<file path="config.mk">
export PLATFORM = asap7
export DESIGN_NAME = rtc_timekeeper
export DESIGN_NICKNAME = d
export VERILOG_FILES = /design/src/rtl/rtc_timekeeper.sv
export SDC_FILE = /design/constraint.sdc
export NUM_CORES = 1
export LEC_CHECK = 0
export BUFFER_PORTS_ARGS = -buffer_cell BUFx2_ASAP7_75t_R
export CAP_MARGIN = 20
export CORE_AREA = 1.2 1.2 9.5 13.7
export CORNER = WC
export DETAILED_ROUTE_END_ITERATION = 10
export DIE_AREA = 0 0 10.7 14.9
export PLACE_DENSITY = 0.94
export SLEW_MARGIN = 30
export SYNTH_ARGS = -nofsm -noshare
export SYNTH_HDL_FRONTEND = slang
export SYNTH_SLANG_ARGS = --single-unit
</file>
<file path="constraint.sdc">
# times in ps, capacitances in fF
create_clock -name sys_clk -period 1602 [get_ports sys_clk]
set_clock_uncertainty 15 [all_clocks]
set_input_delay 240.3 -clock sys_clk [delete_from_list [all_inputs] [get_ports sys_clk]]
set_output_delay 240.3 -clock sys_clk [all_outputs]
set_load 2 [all_outputs]
</file>
<file path="src/rtl/rtc_timekeeper.sv">
// Single-clock time-of-day counter: prescaled seconds, validated time load,
// minute-resolution alarm and 12/24-hour BCD display decode.
module rtc_timekeeper #(
    parameter int CLK_HZ = 100_000_000
) (
    input  logic       sys_clk,
    input  logic       rst,
    input  logic       run,
    input  logic       mode12,
    input  logic       set_en,
    input  logic [4:0] set_hr,
    input  logic [5:0] set_min,
    input  logic [5:0] set_sec,
    input  logic       alarm_en,
    input  logic [4:0] alarm_hr,
    input  logic [5:0] alarm_min,
    output logic [7:0] hr_bcd,
    output logic [7:0] min_bcd,
    output logic [7:0] sec_bcd,
    output logic       pm,
    output logic       tick_1hz,
    output logic       set_err,
    output logic       alarm_hit
);

    localparam int PW = (CLK_HZ > 2) ? $clog2(CLK_HZ) : 1;
    localparam logic [PW-1:0] PRESC_LAST = PW'(CLK_HZ - 1);

    logic [PW-1:0] presc_r, presc_s;
    logic [4:0]    hr_r, hr_s, hr12_s;
    logic [5:0]    min_r, min_s;
    logic [5:0]    sec_r, sec_s;
    logic          tick_r, tick_s;
    logic          set_err_r, set_err_s;
    logic          alarm_hit_r, alarm_hit_s;
    logic          set_ok_s;
    logic          adv_s;

    function automatic logic [7:0] bin2bcd(input logic [5:0] v);
        return {4'(v / 6'd10), 4'(v % 6'd10)};
    endfunction

    // Next-state: load beats advance; advance only on prescaler wrap while running.
    always_comb begin
        presc_s     = presc_r;
        hr_s        = hr_r;
        min_s       = min_r;
        sec_s       = sec_r;
        adv_s       = 1'b0;
        set_ok_s    = set_en && (set_hr <= 5'd23) && (set_min <= 6'd59) && (set_sec <= 6'd59);
        if (set_ok_s) begin
            presc_s = {PW{1'b0}};
            hr_s    = set_hr;
            min_s   = set_min;
            sec_s   = set_sec;
        end else if (run) begin
            if (presc_r == PRESC_LAST) begin
                presc_s = {PW{1'b0}};
                adv_s   = 1'b1;
                if (sec_r == 6'd59) begin
                    sec_s = 6'd0;
                    if (min_r == 6'd59) begin
                        min_s = 6'd0;
                        if (hr_r == 5'd23) begin
                            hr_s = 5'd0;
                        end else begin
                            hr_s = hr_r + 5'd1;
                        end
                    end else begin
                        min_s = min_r + 6'd1;
                    end
                end else begin
                    sec_s = sec_r + 6'd1;
                end
            end else begin
                presc_s = presc_r + PW'(1);
            end
        end else begin
            presc_s = presc_r;
        end
        tick_s      = adv_s;
        set_err_s   = set_en && !set_ok_s;
        // Only an advance can match; out-of-range alarm fields never equal in-range time.
        alarm_hit_s = adv_s && alarm_en && (sec_s == 6'd0) &&
                      (min_s == alarm_min) && (hr_s == alarm_hr);
    end

    // State and pulse registers with synchronous reset.
    always_ff @(posedge sys_clk) begin
        if (rst) begin
            presc_r     <= {PW{1'b0}};
            hr_r        <= 5'd0;
            min_r       <= 6'd0;
            sec_r       <= 6'd0;
            tick_r      <= 1'b0;
            set_err_r   <= 1'b0;
            alarm_hit_r <= 1'b0;
        end else begin
            presc_r     <= presc_s;
            hr_r        <= hr_s;
            min_r       <= min_s;
            sec_r       <= sec_s;
            tick_r      <= tick_s;
            set_err_r   <= set_err_s;
            alarm_hit_r <= alarm_hit_s;
        end
    end

    // 12-hour mapping: midnight and noon both show 12.
    always_comb begin
        if (hr_r == 5'd0) begin
            hr12_s = 5'd12;
        end else if (hr_r <= 5'd12) begin
            hr12_s = hr_r;
        end else begin
            hr12_s = hr_r - 5'd12;
        end
    end

    assign hr_bcd    = bin2bcd({1'b0, (mode12 ? hr12_s : hr_r)});
    assign min_bcd   = bin2bcd(min_r);
    assign sec_bcd   = bin2bcd(sec_r);
    assign pm        = mode12 && (hr_r >= 5'd12);
    assign tick_1hz  = tick_r;
    assign set_err   = set_err_r;
    assign alarm_hit = alarm_hit_r;

endmodule
</file>
<file path="asap7_excerpts/config.mk">
# Excerpt of asap7/config.mk
# A value set with ?= is a default, which the design's own settings replace.
export DONT_USE_CELLS          = *x1p*_ASAP7* *xp*_ASAP7*
export DONT_USE_CELLS          += SDF* ICG*
export PLACE_DENSITY ?= 0.60
export MIN_ROUTING_LAYER       ?= M2
export MIN_CLK_ROUTING_LAYER   ?= M4
export MAX_ROUTING_LAYER       ?= M7
</file>
<file path="asap7_excerpts/tech.lef">
# Excerpt of asap7/lef/asap7_tech_1x_201209.lef
LAYER M2
  TYPE ROUTING ;
  DIRECTION HORIZONTAL ;
  WIDTH 0.018 ;
  PITCH 0.045 0.036 ;
END M2
LAYER M3
  TYPE ROUTING ;
  DIRECTION VERTICAL ;
  PITCH 0.036 ;
  WIDTH 0.018 ;
END M3
LAYER M4
  TYPE ROUTING ;
  DIRECTION HORIZONTAL ;
  PITCH 0.048 ;
  WIDTH 0.024 ;
END M4
LAYER M5
  TYPE ROUTING ;
  DIRECTION VERTICAL ;
  PITCH 0.048 ;
  WIDTH 0.024 ;
END M5
LAYER M6
  TYPE ROUTING ;
  DIRECTION HORIZONTAL ;
  PITCH 0.064 ;
  WIDTH 0.032 ;
END M6
LAYER M7
  TYPE ROUTING ;
  DIRECTION VERTICAL ;
  PITCH 0.064 ;
  WIDTH 0.032 ;
  TYPE ROUTING ;
  DIRECTION VERTICAL ;
END M7
# Excerpt of asap7/lef/asap7sc7p5t_28_R_1x_220121a.lef
SITE asap7sc7p5t
  CLASS CORE ;
  SIZE 0.054 BY 0.270 ;
END asap7sc7p5t
</file>
<file path="asap7_excerpts/setRC.tcl">
# Excerpt of asap7/setRC.tcl
# kohm/um and fF/um, for estimates until the routed wires are extracted.
set_layer_rc -layer M2 -resistance 4.62311E-02 -capacitance 1.84542E-01
set_layer_rc -layer M3 -resistance 3.63251E-02 -capacitance 1.53955E-01
set_layer_rc -layer M4 -resistance 2.03083E-02 -capacitance 1.89434E-01
set_layer_rc -layer M5 -resistance 1.93005E-02 -capacitance 1.71593E-01
set_layer_rc -layer M6 -resistance 1.18619E-02 -capacitance 1.76146E-01
set_layer_rc -layer M7 -resistance 1.25311E-02 -capacitance 1.47030E-01
set_wire_rc -signal -resistance 3.23151E-02 -capacitance 1.73323E-01
set_wire_rc -clock -resistance 5.13971E-02 -capacitance 1.44549E-01
</file>
<file path="asap7_excerpts/cells.lib">
/* Parts of the Liberty data used for synthesis and timing (excerpt, values as in the source). It
   holds, for a selection of cell families, the type with the most total area after synthesis (run
   1). Some cells of the worst setup path after layout (run 1) are included. Some of that path's
   arcs have their delay table, with only the index points near the path's slews and loads. Of an
   arc's conditions, only those that set its delay on the path are kept. Further tables are
   examples, with their first few index points only. Units and nominal conditions, the same in each
   file, are given once. Everything else is left out. */
/* asap7/lib/NLDM/asap7sc7p5t_AO_RVT_SS_nldm_211120.lib.gz */
library (asap7sc7p5t_AO_RVT_SS_nldm_211120) {
  delay_model : table_lookup;
  capacitive_load_unit (1,ff);
  leakage_power_unit : "1pW";
  time_unit : "1ps";
  voltage_unit : "1V";
  input_threshold_pct_fall : 50;
  input_threshold_pct_rise : 50;
  nom_temperature : 100;
  nom_voltage : 0.63;
  output_threshold_pct_fall : 50;
  output_threshold_pct_rise : 50;
  slew_lower_threshold_pct_fall : 10;
  slew_lower_threshold_pct_rise : 10;
  slew_upper_threshold_pct_fall : 90;
  slew_upper_threshold_pct_rise : 90;
  operating_conditions (PVT_0P63V_100C) {
    process : 1;
    temperature : 100;
    voltage : 0.63;
  }
  lu_table_template (delay_template_7x7_x1) {
    variable_1 : input_net_transition;
    variable_2 : total_output_net_capacitance;
  }
  cell (AO21x1_ASAP7_75t_R) {
    area : 0.08748;
    pin (Y) {
      direction : output;
      function : "(A1 * A2) + (B)";
      timing () {
        related_pin : "B";
        timing_sense : positive_unate;
        timing_type : combinational;
        when : "(!A1 * A2)";
        cell_fall (delay_template_7x7_x1) {
          index_1 ("10, 20, 40");
          index_2 ("0.72, 1.44");
          values ( \
            "32.5565, 37.1781", \
            "34.9007, 39.5338", \
            "39.6074, 44.2429" \
          );
        }
      }
    }
    pin (A1) {
      direction : input;
      capacitance : 0.514506;
    }
    pin (A2) {
      direction : input;
      capacitance : 0.528252;
    }
    pin (B) {
      direction : input;
      capacitance : 0.529141;
    }
  }
}
/* asap7/lib/NLDM/asap7sc7p5t_INVBUF_RVT_SS_nldm_220122.lib.gz */
library (asap7sc7p5t_INVBUF_RVT_SS_nldm_211120) {
  lu_table_template (delay_template_7x7_x1) {
    variable_1 : input_net_transition;
    variable_2 : total_output_net_capacitance;
  }
  cell (INVx1_ASAP7_75t_R) {
    area : 0.04374;
    pin (Y) {
      direction : output;
      function : "!A";
      timing () {
        related_pin : "A";
        timing_sense : negative_unate;
        timing_type : combinational;
        cell_fall (delay_template_7x7_x1) {
          index_1 ("80, 160, 320");
          index_2 ("2.88, 5.76");
          values ( \
            "44.0278, 61.344", \
            "60.0924, 84.6722", \
            "82.2933, 116.631" \
          );
        }
      }
    }
    pin (A) {
      direction : input;
      capacitance : 0.578766;
    }
  }
}
/* asap7/lib/NLDM/asap7sc7p5t_SEQ_RVT_SS_nldm_220123.lib */
library (asap7sc7p5t_SEQ_RVT_SS_nldm_220123) {
  lu_table_template (delay_template_7x7) {
    variable_1 : input_net_transition;
    variable_2 : total_output_net_capacitance;
  }
  power_lut_template (passive_power_template_7x1) {
    variable_1 : input_transition_time;
  }
  cell (DFFHQNx1_ASAP7_75t_R) {
    area : 0.2916;
    leakage_power () {
      value : 3148.24;
    }
    pin (QN) {
      direction : output;
      function : "IQN";
      timing () {
        related_pin : "CLK";
        timing_sense : non_unate;
        timing_type : rising_edge;
        cell_rise (delay_template_7x7) {
          index_1 ("40, 80");
          index_2 ("2.88, 5.76, 11.52, 23.04");
          values ( \
            "101.323, 122.435, 160.434, 234.392", \
            "111.686, 132.8, 170.79, 244.732" \
          );
        }
      }
    }
    pin (CLK) {
      direction : input;
      capacitance : 0.446638;
      internal_power () {
        when : "(!D * !QN)";
        fall_power (passive_power_template_7x1) {
          index_1 ("5, 10");
          values ( \
            "0.451302, 0.449199" \
          );
        }
      }
    }
    pin (D) {
      direction : input;
      capacitance : 0.524726;
    }
    ff (IQN,IQNN) {
      clocked_on : "CLK";
      next_state : "!D";
    }
  }
}
/* asap7/lib/NLDM/asap7sc7p5t_SIMPLE_RVT_SS_nldm_211120.lib.gz */
library (asap7sc7p5t_SIMPLE_RVT_SS_nldm_211120) {
  lu_table_template (delay_template_7x7_x1) {
    variable_1 : input_net_transition;
    variable_2 : total_output_net_capacitance;
  }
  power_lut_template (power_template_7x7_x1) {
    variable_1 : input_transition_time;
    variable_2 : total_output_net_capacitance;
  }
  cell (AND3x1_ASAP7_75t_R) {
    area : 0.08748;
    leakage_power () {
      value : 1507.8;
    }
    pin (Y) {
      direction : output;
      function : "(A * B * C)";
      timing () {
        related_pin : "B";
        timing_sense : positive_unate;
        timing_type : combinational;
        cell_fall (delay_template_7x7_x1) {
          index_1 ("40, 80, 160, 320");
          index_2 ("0.72, 1.44");
          values ( \
            "32.9208, 37.0478", \
            "41.2088, 45.5253", \
            "51.7763, 56.5005", \
            "64.6743, 69.9823" \
          );
        }
      }
    }
    pin (A) {
      direction : input;
      capacitance : 0.548668;
    }
    pin (B) {
      direction : input;
      capacitance : 0.511133;
    }
    pin (C) {
      direction : input;
      capacitance : 0.510343;
    }
  }
  cell (OR3x1_ASAP7_75t_R) {
    area : 0.08748;
    leakage_power () {
      value : 1201.74;
    }
    pin (Y) {
      direction : output;
      function : "(A) + (B) + (C)";
      internal_power () {
        related_pin : "C";
        rise_power (power_template_7x7_x1) {
          index_1 ("5, 10");
          index_2 ("0.72, 1.44, 2.88");
          values ( \
            "0.078748, 0.0815725, 0.0838004", \
            "0.077174, 0.0799994, 0.0823772" \
          );
        }
      }
    }
    pin (A) {
      direction : input;
      capacitance : 0.549179;
    }
    pin (B) {
      direction : input;
      capacitance : 0.510903;
    }
    pin (C) {
      direction : input;
      capacitance : 0.511424;
    }
  }
  cell (XNOR2x2_ASAP7_75t_R) {
    area : 0.16038;
    pin (Y) {
      direction : output;
      function : "(A * B) + (!A * !B)";
      timing () {
        related_pin : "B";
        timing_sense : negative_unate;
        timing_type : combinational;
        when : "!A";
        cell_fall (delay_template_7x7_x1) {
          index_1 ("20, 40, 80, 160");
          index_2 ("1.44, 2.88");
          values ( \
            "55.9515, 61.5495", \
            "61.3654, 66.9726", \
            "69.093, 74.6678", \
            "80.7825, 86.3606" \
          );
        }
      }
    }
    pin (A) {
      direction : input;
      capacitance : 0.902191;
    }
    pin (B) {
      direction : input;
      capacitance : 0.858791;
    }
  }
}
</file>
Use of the excerpt's cells after synthesis (run 1).
Cells by type: DFFHQNx1 (count 47, area 13.705 µm²); OR3x1 (count 37, area 3.237 µm²); AND3x1 (count 35, area 3.062 µm²); XNOR2x2 (count 17, area 2.726 µm²); AO21x1 (count 28, area 2.449 µm²); INVx1 (count 47, area 2.056 µm²); other types (37) (count 292, area 31.843 µm²); total (count 503, area 59.078 µm²).

Cell delays on the worst setup path of the routed design (run 1). With extracted wires. A load is pins plus wire; the timer also models wire resistance, so a delay can differ from the table's value at that load.

Path kind: register to output. Launch clock arrival: 86.1 ps.

Arcs: DFFHQNx1 (pins CLK to QN, edges rise to rise, wire delay to the input 0.0 ps, input slew 45.5 ps, fanout 12, load 9.75 fF, arc delay 149.2 ps); INVx1 (pins A to Y, edges rise to fall, wire delay to the input 0.8 ps, input slew 158.7 ps, fanout 6, load 4.37 fF, arc delay 72.0 ps); AND3x1 (pins B to Y, edges fall to fall, wire delay to the input 0.8 ps, input slew 86.1 ps, fanout 2, load 1.21 fF, arc delay 45.0 ps); AO21x1 (pins B to Y, edges fall to fall, wire delay to the input 0.1 ps, input slew 20.0 ps, fanout 1, load 0.59 fF, arc delay 34.0 ps); AND2x2 (pins B to Y, edges fall to fall, wire delay to the input 0.0 ps, input slew 17.1 ps, fanout 1, load 0.83 fF, arc delay 30.7 ps); AO21x1 (pins B to Y, edges fall to fall, wire delay to the input 0.1 ps, input slew 15.8 ps, fanout 1, load 1.02 fF, arc delay 35.8 ps); AOI21x1 (pins A2 to Y, edges fall to rise, wire delay to the input 0.1 ps, input slew 20.4 ps, fanout 2, load 1.58 fF, arc delay 24.4 ps); XNOR2x2 (pins B to Y, edges rise to fall, wire delay to the input 0.1 ps, input slew 52.5 ps, fanout 1, load 0.68 fF, arc delay 60.8 ps); BUFx2 (pins A to Y, edges fall to fall, wire delay to the input 0.1 ps, input slew 18.0 ps, fanout 1, load 2.16 fF, arc delay 34.5 ps).

Data arrival time: 574.7 ps. Data required time: 1346.7 ps. Path slack: 772.0 ps.

==> results of run 1 <==
## synth_stat cells (all sizes together)
cell type / instances
AND2: 32
AND3: 36
AND4: 17
AND5: 10
AO21: 28
AO211: 1
AO221: 4
AO31: 7
AO32: 10
AO33: 1
AOI21: 5
AOI22: 1
AOI221: 1
BUF: 39
DFFHQN: 47
INV: 49
NAND2: 27
NAND3: 2
NOR2: 34
NOR3: 2
OA21: 13
OA211: 7
OA22: 1
OA31: 10
OAI21: 6
OAI22: 2
OR2: 10
OR3: 37
OR4: 25
OR5: 8
TIELO: 1
XNOR2: 17
XOR2: 13
## kinds of logic (layout without fill, tap and decap cells)
logic type | after synthesis | in the layout
AO/OA/AOI/OAI | 97 | 97
XOR/XNOR | 30 | 30
buffers and inverters | 88 | 115
flip-flops | 47 | 47
other | 1 | 4
AND/OR/NAND/NOR | 240 | 240
## critical path: cells and delay by family (launching register included)
family	cells	cell delay, ps
flops	1	149
simple gates	2	76
compound gates	3	94
buf+inv	2	107
xor+xnor	1	61
## how the worst max path moves through the flow
stage	end	slack [ps]	depth (start not counted)
global route	sec_bcd[1]	756	8
finish	sec_bcd[1]	772	8
floorplan	hr_bcd[1]	862	6
CTS	sec_bcd[1]	779	8
global placement	alarm_hit$_SDFF_PP0_	757	10
detailed placement	alarm_hit$_SDFF_PP0_	744	10
## metal layers
metal | track usage | vias up
M5 | 0.02606 | 0
M4 | 0.02116 | 46
M1 | - | 1847
M6 | 0 | 0
M3 | 0.2199 | 425
M2 | 0.1962 | 2490
M7 | 0 | -
## metrics by stage
stage,hold WS (ps),worst slack (ps),power (mW),util,std cells
floorplan,79.22,861.5,0.04653,-,506
global placement,81.43,756.8,0.04963,0.6313,615
detailed placement,84.81,743.9,0.04988,0.6313,615
CTS,85.47,779.0,0.06424,0.6395,623
global route,88.46,755.8,0.06602,0.6395,623
finish,84.16,772.0,0.06431,0.6395,623
## state kept, by name, summed over array words and instances (netlist names)
name / count
alarm_hit: 1
hr_r: 5
min_r: 6
presc_r: 27
sec_r: 6
set_err: 1
tick_1hz: 1
## cell type report
| cell class | count | area, µm² |
|---|---|---|
| inverters | 49 | 2.172 |
| repair buffers | 58 | 4.228 |
| clock buffers | 6 | 0.6269 |
| multi-input cells | 367 | 40.05 |
| fillers | 521 | 35.95 |
| clock inverters | 2 | 0.1895 |
| well taps | 90 | 2.624 |
| flip-flops and latches | 47 | 13.71 |
| tie cells | 4 | 0.1750 |
## power groups by stage
stage / Sequential (mW) / Combinational [mW] / Clock [mW]
2_1_floorplan: 0.0300 / 0.0165 / 0
3_3_place_gp: 0.0315 / 0.0182 / 0
3_5_place_dp: 0.0315 / 0.0184 / 0
4_1_cts: 0.0303 / 0.0185 / 0.0154
5_1_grt: 0.0305 / 0.0193 / 0.0162
6_report: 0.0304 / 0.0185 / 0.0154
==> metrics.txt, run 1 <==
Max Fanout on Critical Path 12; first-pass GRT wire length 2070 µm; nets 566; syn avg cell area 0.1175 µm²; antenna fix cells 0; most used cell, CP AO21x1; Worst R2R End alarm_hit$_SDFF_PP0_; DRT antenna net count 0; post-synthesis compound-gate area fraction 0.2135; most area-consuming cells after synthesis DFFHQNx1 (23%), OR3x1 (5.5%), AND3x1 (5.2%); full die area 159.4 µm²; post-synthesis cell type count 43; final hold vios 0; Port-buffer cells 57; RD Place Congestion 0.6280; Yosys top cell by area DFFHQNx1; clock latency on the worst-skew pair 87 ps; status completed; standard-cell rows 45; Max Freq 1.205 GHz; 1st-pass router iterations 4; largest family of logic cells by synthesized area simple AND/OR/NAND/NOR gates; slew at the pin with the worst max-slew slack 181.2 ps; most frequent cells in the layout BUFx2 (58), INVx1 (47), DFFHQNx1 (47); Mapped Cells 503; total gr overflow 0; Initial Util 0.5924; Ports 62; width of the die 10.70 µm; Area growth syn-to-layout 7.947%; warnings from Yosys 1; Final HPWL DP 998.9 µm; WS Path Type reg -> out; highest metal used M5; RSZ-0062 raised after global routing false; H-Tree Level Count 2; pin count of the biggest net entering global routing 25; setup_tns 0 ps; Max Slew Vio Count 0; worst ir drop on vdd 0.4470 mV; Die Y 14.90 µm; WP data required 1347 ps; maximum capacitance violations 0; layout cell share with drive strength beyond 1 0.3471; Core ar. 99.73 µm²; hold buffers post-CTS 0; WL/cell 2.056 µm; clock root buffer BUFx4; initial DRC count 98; wl on M2 397 µm; reg2reg setup slack 903 ps; Int Pwr 0.04330 mW; hold crit path type reg -> reg; CTS tree built; worst r2r src presc_r[23]$_SDFFE_PP0P_; Synth Register Bits 47; R2R depth 8; HP Start presc_r[7]$_SDFFE_PP0P_; post-synth top area share 0.2320; Slew HR 0.4336; GRT Total Usage 0.09713; xor/xnor cell area share of the yosys netlist 0.08144; clock sinks 47; pwr dens 1008 mW/mm²; most common cell after layout, fill and taps aside BUFx2; overall routed net length 1281 µm; Residual DRC 0; critical path cell sequence INVx1 > AND3x1 > AO21x1 > AND2x2 > AO21x1 > AOI21x1 > XNOR2x2 > BUFx2; post-synthesis adder-cell area fraction 0; Net Sw Power 0.02026 mW; Critical Path Max Stage Delay 149 ps; Clock transition at path regs 46 ps; Hold Crit Depth 2; post_cts resized 0; Mapped Area 59.08 µm²; leakage 747.1 nW; Hold EP presc_r[7]$_SDFFE_PP0P_; post-synthesis simple-gate area fraction 0.3830; vias in the first global route 4432; CP Capture Type output port; Critical-path top delay cell DFFHQNx1; min cycle time layout 830.1 ps; Bufs on Longest Clock Path 2; wire length on M4 138 µm; placed standard-cell area 62.96 µm²; CP Launch Type flip-flop; sw frac 0.3150; Final Cell Area 63.77 µm²; CTS Buf Count 5; Final Cycle Share 0.5181; clock power share 0.239; sequential share of the synthesized area 0.2320; Flop pwr share 0.472; logic gate share of total power 0.288; Final Setup Violations 0; worst path arrival time 575 ps; postcts setup bufs 0; crit path launch sec_r[4]$_SDFF_PP0_; Vias per Instance 7.717; vias 4808; M3 wire len 704 µm
No activity file was read; power rests on OpenSTA's default activity.
==> run 2, diff against run 1 <==
--- a/config.mk
+++ b/config.mk
@@ -7,11 +7,11 @@
 export LEC_CHECK = 0
 export BUFFER_PORTS_ARGS = -buffer_cell BUFx2_ASAP7_75t_R
 export CAP_MARGIN = 20
-export CORE_AREA = 1.2 1.2 9.5 13.7
+export CORE_AREA = 1.2 1.2 10 14.5
 export CORNER = WC
 export DETAILED_ROUTE_END_ITERATION = 10
-export DIE_AREA = 0 0 10.7 14.9
-export PLACE_DENSITY = 0.94
+export DIE_AREA = 0 0 11.2 15.7
+export PLACE_DENSITY = 0.89
 export SLEW_MARGIN = 30
 export SYNTH_ARGS = -nofsm -noshare
 export SYNTH_HDL_FRONTEND = slang
==> constraint.sdc (replaced) <==
# times in ps, capacitances in fF
create_clock -name sys_clk -period 735 [get_ports sys_clk]
set_clock_uncertainty 15 [all_clocks]
set_input_delay 110.25 -clock sys_clk [delete_from_list [all_inputs] [get_ports sys_clk]]
set_output_delay 110.25 -clock sys_clk [all_outputs]
set_load 2 [all_outputs]
==> run 2 against run 1 <==
Net effect:
- routed wire length increased by 3.8%
- sequential power increased by 110%
- final area increased by 1.5%
- non-clock buffer count increased by 11
- register-to-register slack got worse by 820 ps
- utilization decreased by 6.8 points
- first-iteration DRC count increased by 14%
- highest routed layer unchanged
- die area increased by 10%
- largest cell class unchanged
- sequential share of layout area decreased by 0.32 points
- setup slack got worse by 710 ps
- combinational power increased by 130%
==> metrics.txt, run 2 (synthesized netlist as in run 1, its figures left out) <==
most frequent cells in the layout BUFx2 (70), INVx1 (47), DFFHQNx1 (47); layout cell share with drive strength beyond 1 0.3603; RD Place Congestion 0.6107; Final Setup Violations 0; Ports 62; Clock transition at path regs 45 ps; Initial Util 0.5211; DRT antenna net count 0; CP Capture Type output port; fin worst setup slack 61.91 ps; Max Freq 1.486 GHz; 1st-pass router iterations 4; GR Layer Usage M4 0.01983; final hold vios 0; post_cts resized 0; full die area 175.8 µm²; Largest regs presc_r (27), min_r (6), sec_r (6); GRT M3 Usage 0.2157; Largest Register presc_r; RSZ-0062 raised after global routing false; total gr overflow 0; WP data required 610 ps; standard-cell rows 48; hold buffers post-CTS 0; Port-buffer cells 57; Max Fanout on Critical Path 11; WL/cell 2.078 µm; GRT Total Usage 0.09128; pre-CTS WS 89.14 ps; setup_tns 0 ps; H-Tree Level Count 2; Slew HR 0.5132; pin count of the biggest net entering global routing 25; nets 577; GR peak layer M3; Bufs on Longest Clock Path 2; CP Launch Type flip-flop; Tot Pwr 0.1408 mW; fillers 566; most common cell after layout, fill and taps aside BUFx2; GR Layer Usage M2 0.1746; vias in the first global route 4501; Max Slew Vio Count 0; CTS Buf Count 5; Area growth syn-to-layout 9.601%; postcts setup bufs 0; slew at the pin with the worst max-slew slack 155.8 ps; first-pass GRT wire length 2109 µm; worst path arrival time 548 ps; Die Y 15.70 µm; status completed; Vias per Instance 7.472; WS Path Type reg -> out; CTS tree built; pwr dens 2175 mW/mm²; leakage 760.5 nW; clock root buffer BUFx4; Core ar. 113.4 µm²; width of the die 11.20 µm; maximum capacitance violations 0; antenna fix cells 0; Final Cycle Share 0.9158; vias 4782; clock latency on the worst-skew pair 87 ps; number of flip-flops in the largest register 27; Final HPWL DP 1059 µm; Residual DRC 0; overall routed net length 1330 µm; hold crit path type in -> reg; initial DRC count 112; min cycle time layout 673.1 ps; clock sinks 47; worst ir drop on vdd 0.8090 mV
-- run 2: where the power goes --
| group | internal [mW] | switching [mW] | leakage, nW | total [mW] |
|---|---|---|---|---|
| logic | 0.0208 | 0.0213 | 625 | 0.0427 |
| registers | 0.0614 | 0.00265 | 122 | 0.0641 |
| clock network | 0.0145 | 0.0195 | 13.0 | 0.0340 |
-- run 2: critical path, cell delays in order, from the launching register on --
cell and delay, ps:
DFFHQNx1 90, BUFx2 61, INVx1 50, AND3x1 41, AO21x1 35, AND2x2 30
AO21x1 36, AOI21x1 25, XNOR2x2 58, BUFx2 34
-- run 2: stage by stage --
step,hold WS [ps],std cells,util,area [µm²]
after floorplan,79.22,506,-,59.21
after CTS,35.13,640,0.5711,64.75
after global routing,32.51,640,0.5711,64.75
after global placement,82.49,632,0.5639,63.93
after detailed placement,82.30,632,0.5639,63.93
final,35.51,640,0.5711,64.75
-- run 2: cell type report --
class / instances / area (µm²) / area share
Sequential cell: 47 / 13.71 / 0.2117
Timing Repair Buffer: 69 / 5.030 / 0.07769
Inverter: 49 / 2.172 / 0.03355
Clock buffer: 8 / 0.8165 / 0.01261
Multi-Input combinational cell: 367 / 40.05 / 0.6186
Tie cell: 4 / 0.1750 / 0.002702
Tap cell: 96 / 2.799 / 0.04323
-- run 2: path summary, 6_finish.rpt --
| kind | start | end | slack (ps) | depth (start not counted) |
|---|---|---|---|---|
| min reg2reg | presc_r[7]$_SDFFE_PP0P_ | presc_r[7]$_SDFFE_PP0P_ | 82 | 2 |
| max reg2reg | presc_r[23]$_SDFFE_PP0P_ | alarm_hit$_SDFF_PP0_ | 81 | 8 |
| max | sec_r[4]$_SDFF_PP0_ | sec_bcd[1] | 62 | 9 |
| min | set_en | set_err$_SDFF_PP0_ | 36 | 2 |
-- run 2: routing by layer --
metal	vias up	wire length, µm
M4	52	124
M5	0	46
M6	0	0
M7	-	0
M1	1869	-
M3	359	750
M2	2502	408
==> run 3, diff against run 2 <==
--- a/config.mk
+++ b/config.mk
@@ -7,12 +7,14 @@
 export LEC_CHECK = 0
 export BUFFER_PORTS_ARGS = -buffer_cell BUFx2_ASAP7_75t_R
 export CAP_MARGIN = 20
-export CORE_AREA = 1.2 1.2 10 14.5
+export CORE_AREA = 1.2 1.2 9.9 14.4
 export CORNER = WC
+export CTS_BUF_LIST = BUFx8_ASAP7_75t_R
 export DETAILED_ROUTE_END_ITERATION = 10
-export DIE_AREA = 0 0 11.2 15.7
-export PLACE_DENSITY = 0.89
+export DIE_AREA = 0 0 11.1 15.6
+export PLACE_DENSITY = 0.9
 export SLEW_MARGIN = 30
 export SYNTH_ARGS = -nofsm -noshare
 export SYNTH_HDL_FRONTEND = slang
 export SYNTH_SLANG_ARGS = --single-unit
+export TNS_END_PERCENT = 10
==> run 3 against run 2 <==
Net effect:
- setup slack improved by 25 ps
- worst hold slack improved by 17 ps
- utilization rose by 0.87 points
- routed wire length is 0.75% higher
- flip-flop and latch count unchanged
- sequential power is 1% higher
- largest power group unchanged
- via count up 1.4%
- global-route usage grew 0.056 points
- maximum frequency up 3.9%
==> metrics.txt, run 3 (synthesized netlist as in run 1, its figures left out) <==
Largest regs presc_r (27), min_r (6), sec_r (6); final hold vios 0; hold buffers post-CTS 0; antenna fix cells 0; overall routed net length 1340 µm; vias 4847; Port-buffer cells 57; total gr overflow 0; Slew HR 0.5410; min cycle time layout 648.1 ps; most frequent cells in the layout BUFx2 (67), INVx1 (47), DFFHQNx1 (47); WHS 52.18 ps; Ports 62; full die area 173.2 µm²; Max Fanout on Critical Path 11; clock sinks 47; clock latency on the worst-skew pair 72 ps; nets 576; fillers 561; WP data required 610 ps; CTS Buf Count 5; Max Freq 1.543 GHz; WS Path Type reg -> out; reg2reg setup slack 87 ps; worst path arrival time 523 ps; DRT antenna net count 0; HP Start set_en; Core ar. 112.0 µm²; Clock transition at path regs 27 ps; layout cell share with drive strength beyond 1 0.3591; placed standard-cell area 63.88 µm²; RSZ-0062 raised after global routing false; FF+latch area 13.71 µm²; worst r2r src presc_r[23]$_SDFFE_PP0P_; post_cts resized 0; clock root buffer BUFx8; crit path launch sec_r[4]$_SDFF_PP0_; setup_tns 0 ps; leakage 765.6 nW; postcts setup bufs 0; Die Y 15.60 µm; Initial Util 0.5276; CP Capture Type output port; width of the die 11.10 µm; CP Launch Type flip-flop; hold crit path type in -> reg; most common cell after layout, fill and taps aside BUFx2; Final Cycle Share 0.8817; Bufs on Longest Clock Path 2; Vias per Instance 7.585; pin count of the biggest net entering global routing 25; CTS tree built; Residual DRC 0; worst ir drop on vdd 0.8201 mV; first-pass GRT wire length 2110 µm; Worst R2R End alarm_hit$_SDFF_PP0_; maximum capacitance violations 0; slew at the pin with the worst max-slew slack 146.9 ps; Multi-input gate area 40.05 µm²; number of flip-flops in the largest register 27; Final HPWL DP 1066 µm; R2R depth 8; Max Slew Vio Count 0; Largest Register presc_r; standard-cell rows 48; vias in the first global route 4526; H-Tree Level Count 2; GRT Total Usage 0.09184; Final Cell Area 64.92 µm²; status completed; initial DRC count 137; WL/cell 2.097 µm; Final Setup Violations 0; pwr dens 2263 mW/mm²; Critical path destination sec_bcd[1]; RD Place Congestion 0.6266; 1st-pass router iterations 4; Area growth syn-to-layout 9.897%
run 3: cell count changes in the layout (fill, tap and decap cells not counted):
cell    before  now
INVx2        2    5
BUFx4        5    0
BUFx4f       2    0
BUFx3        0    1
BUFx8        0    5
BUFx2       70   67
run 3: power breakdown:
part	switching (mW)	internal (mW)	total, mW
Combinational	0.0210	0.0207	0.0424
Sequential	0.00291	0.0618	0.0648
Clock	0.0207	0.0190	0.0397
Total	0.0446	0.101	0.147
run 3: stage by stage:
stage	worst slack (ps)	power, mW	utilization	std cells
2_1_floorplan	91.87	0.1006	-	506
3_3_place_gp	95.68	0.1082	0.5704	631
3_5_place_dp	90.88	0.1088	0.5704	631
4_1_cts	89.66	0.1464	0.5798	639
5_1_grt	68.83	0.1501	0.5798	639
6_report	86.92	0.1469	0.5798	639
run 3: worst max-delay path: stages (launching register included):
cell,delay [ps]
DFFHQNx1,83
BUFx2,60
INVx1,49
AND3x1,41
AO21x1,36
AND2x2,30
AO21x1,35
AOI21x1,25
XNOR2x2,58
BUFx2,34
run 3: final cells by class:
| cell class | count | area share |
|---|---|---|
| multi-input cells | 367 | 0.6169 |
| flip-flops and latches | 47 | 0.2111 |
| repair buffers | 68 | 0.07658 |
| well taps | 96 | 0.04312 |
| inverters | 49 | 0.03346 |
| clock buffers | 5 | 0.01347 |
| clock inverters | 3 | 0.002695 |
| tie cells | 4 | 0.002695 |
run 3: worst min path at each step:
stage / end / slack (ps) / cells past startpoint
floorplan: presc_r[7]$_SDFFE_PP0P_ / 79 / 2
finish: set_err$_SDFF_PP0_ / 52 / 2
global route: set_err$_SDFF_PP0_ / 51 / 2
CTS: set_err$_SDFF_PP0_ / 53 / 2
detailed placement: presc_r[7]$_SDFFE_PP0P_ / 83 / 2
global placement: presc_r[7]$_SDFFE_PP0P_ / 83 / 2
run 3: metal layers:
metal / vias up / GRT usage / wire length, µm
M3: 384 / 0.2152 / 755
M1: 1867 / - / -
M4: 57 / 0.01922 / 122
M5: 0 / 0.03123 / 57
M7: - / 0 / 0
M2: 2539 / 0.1731 / 405
M6: 0 / 0 / 0
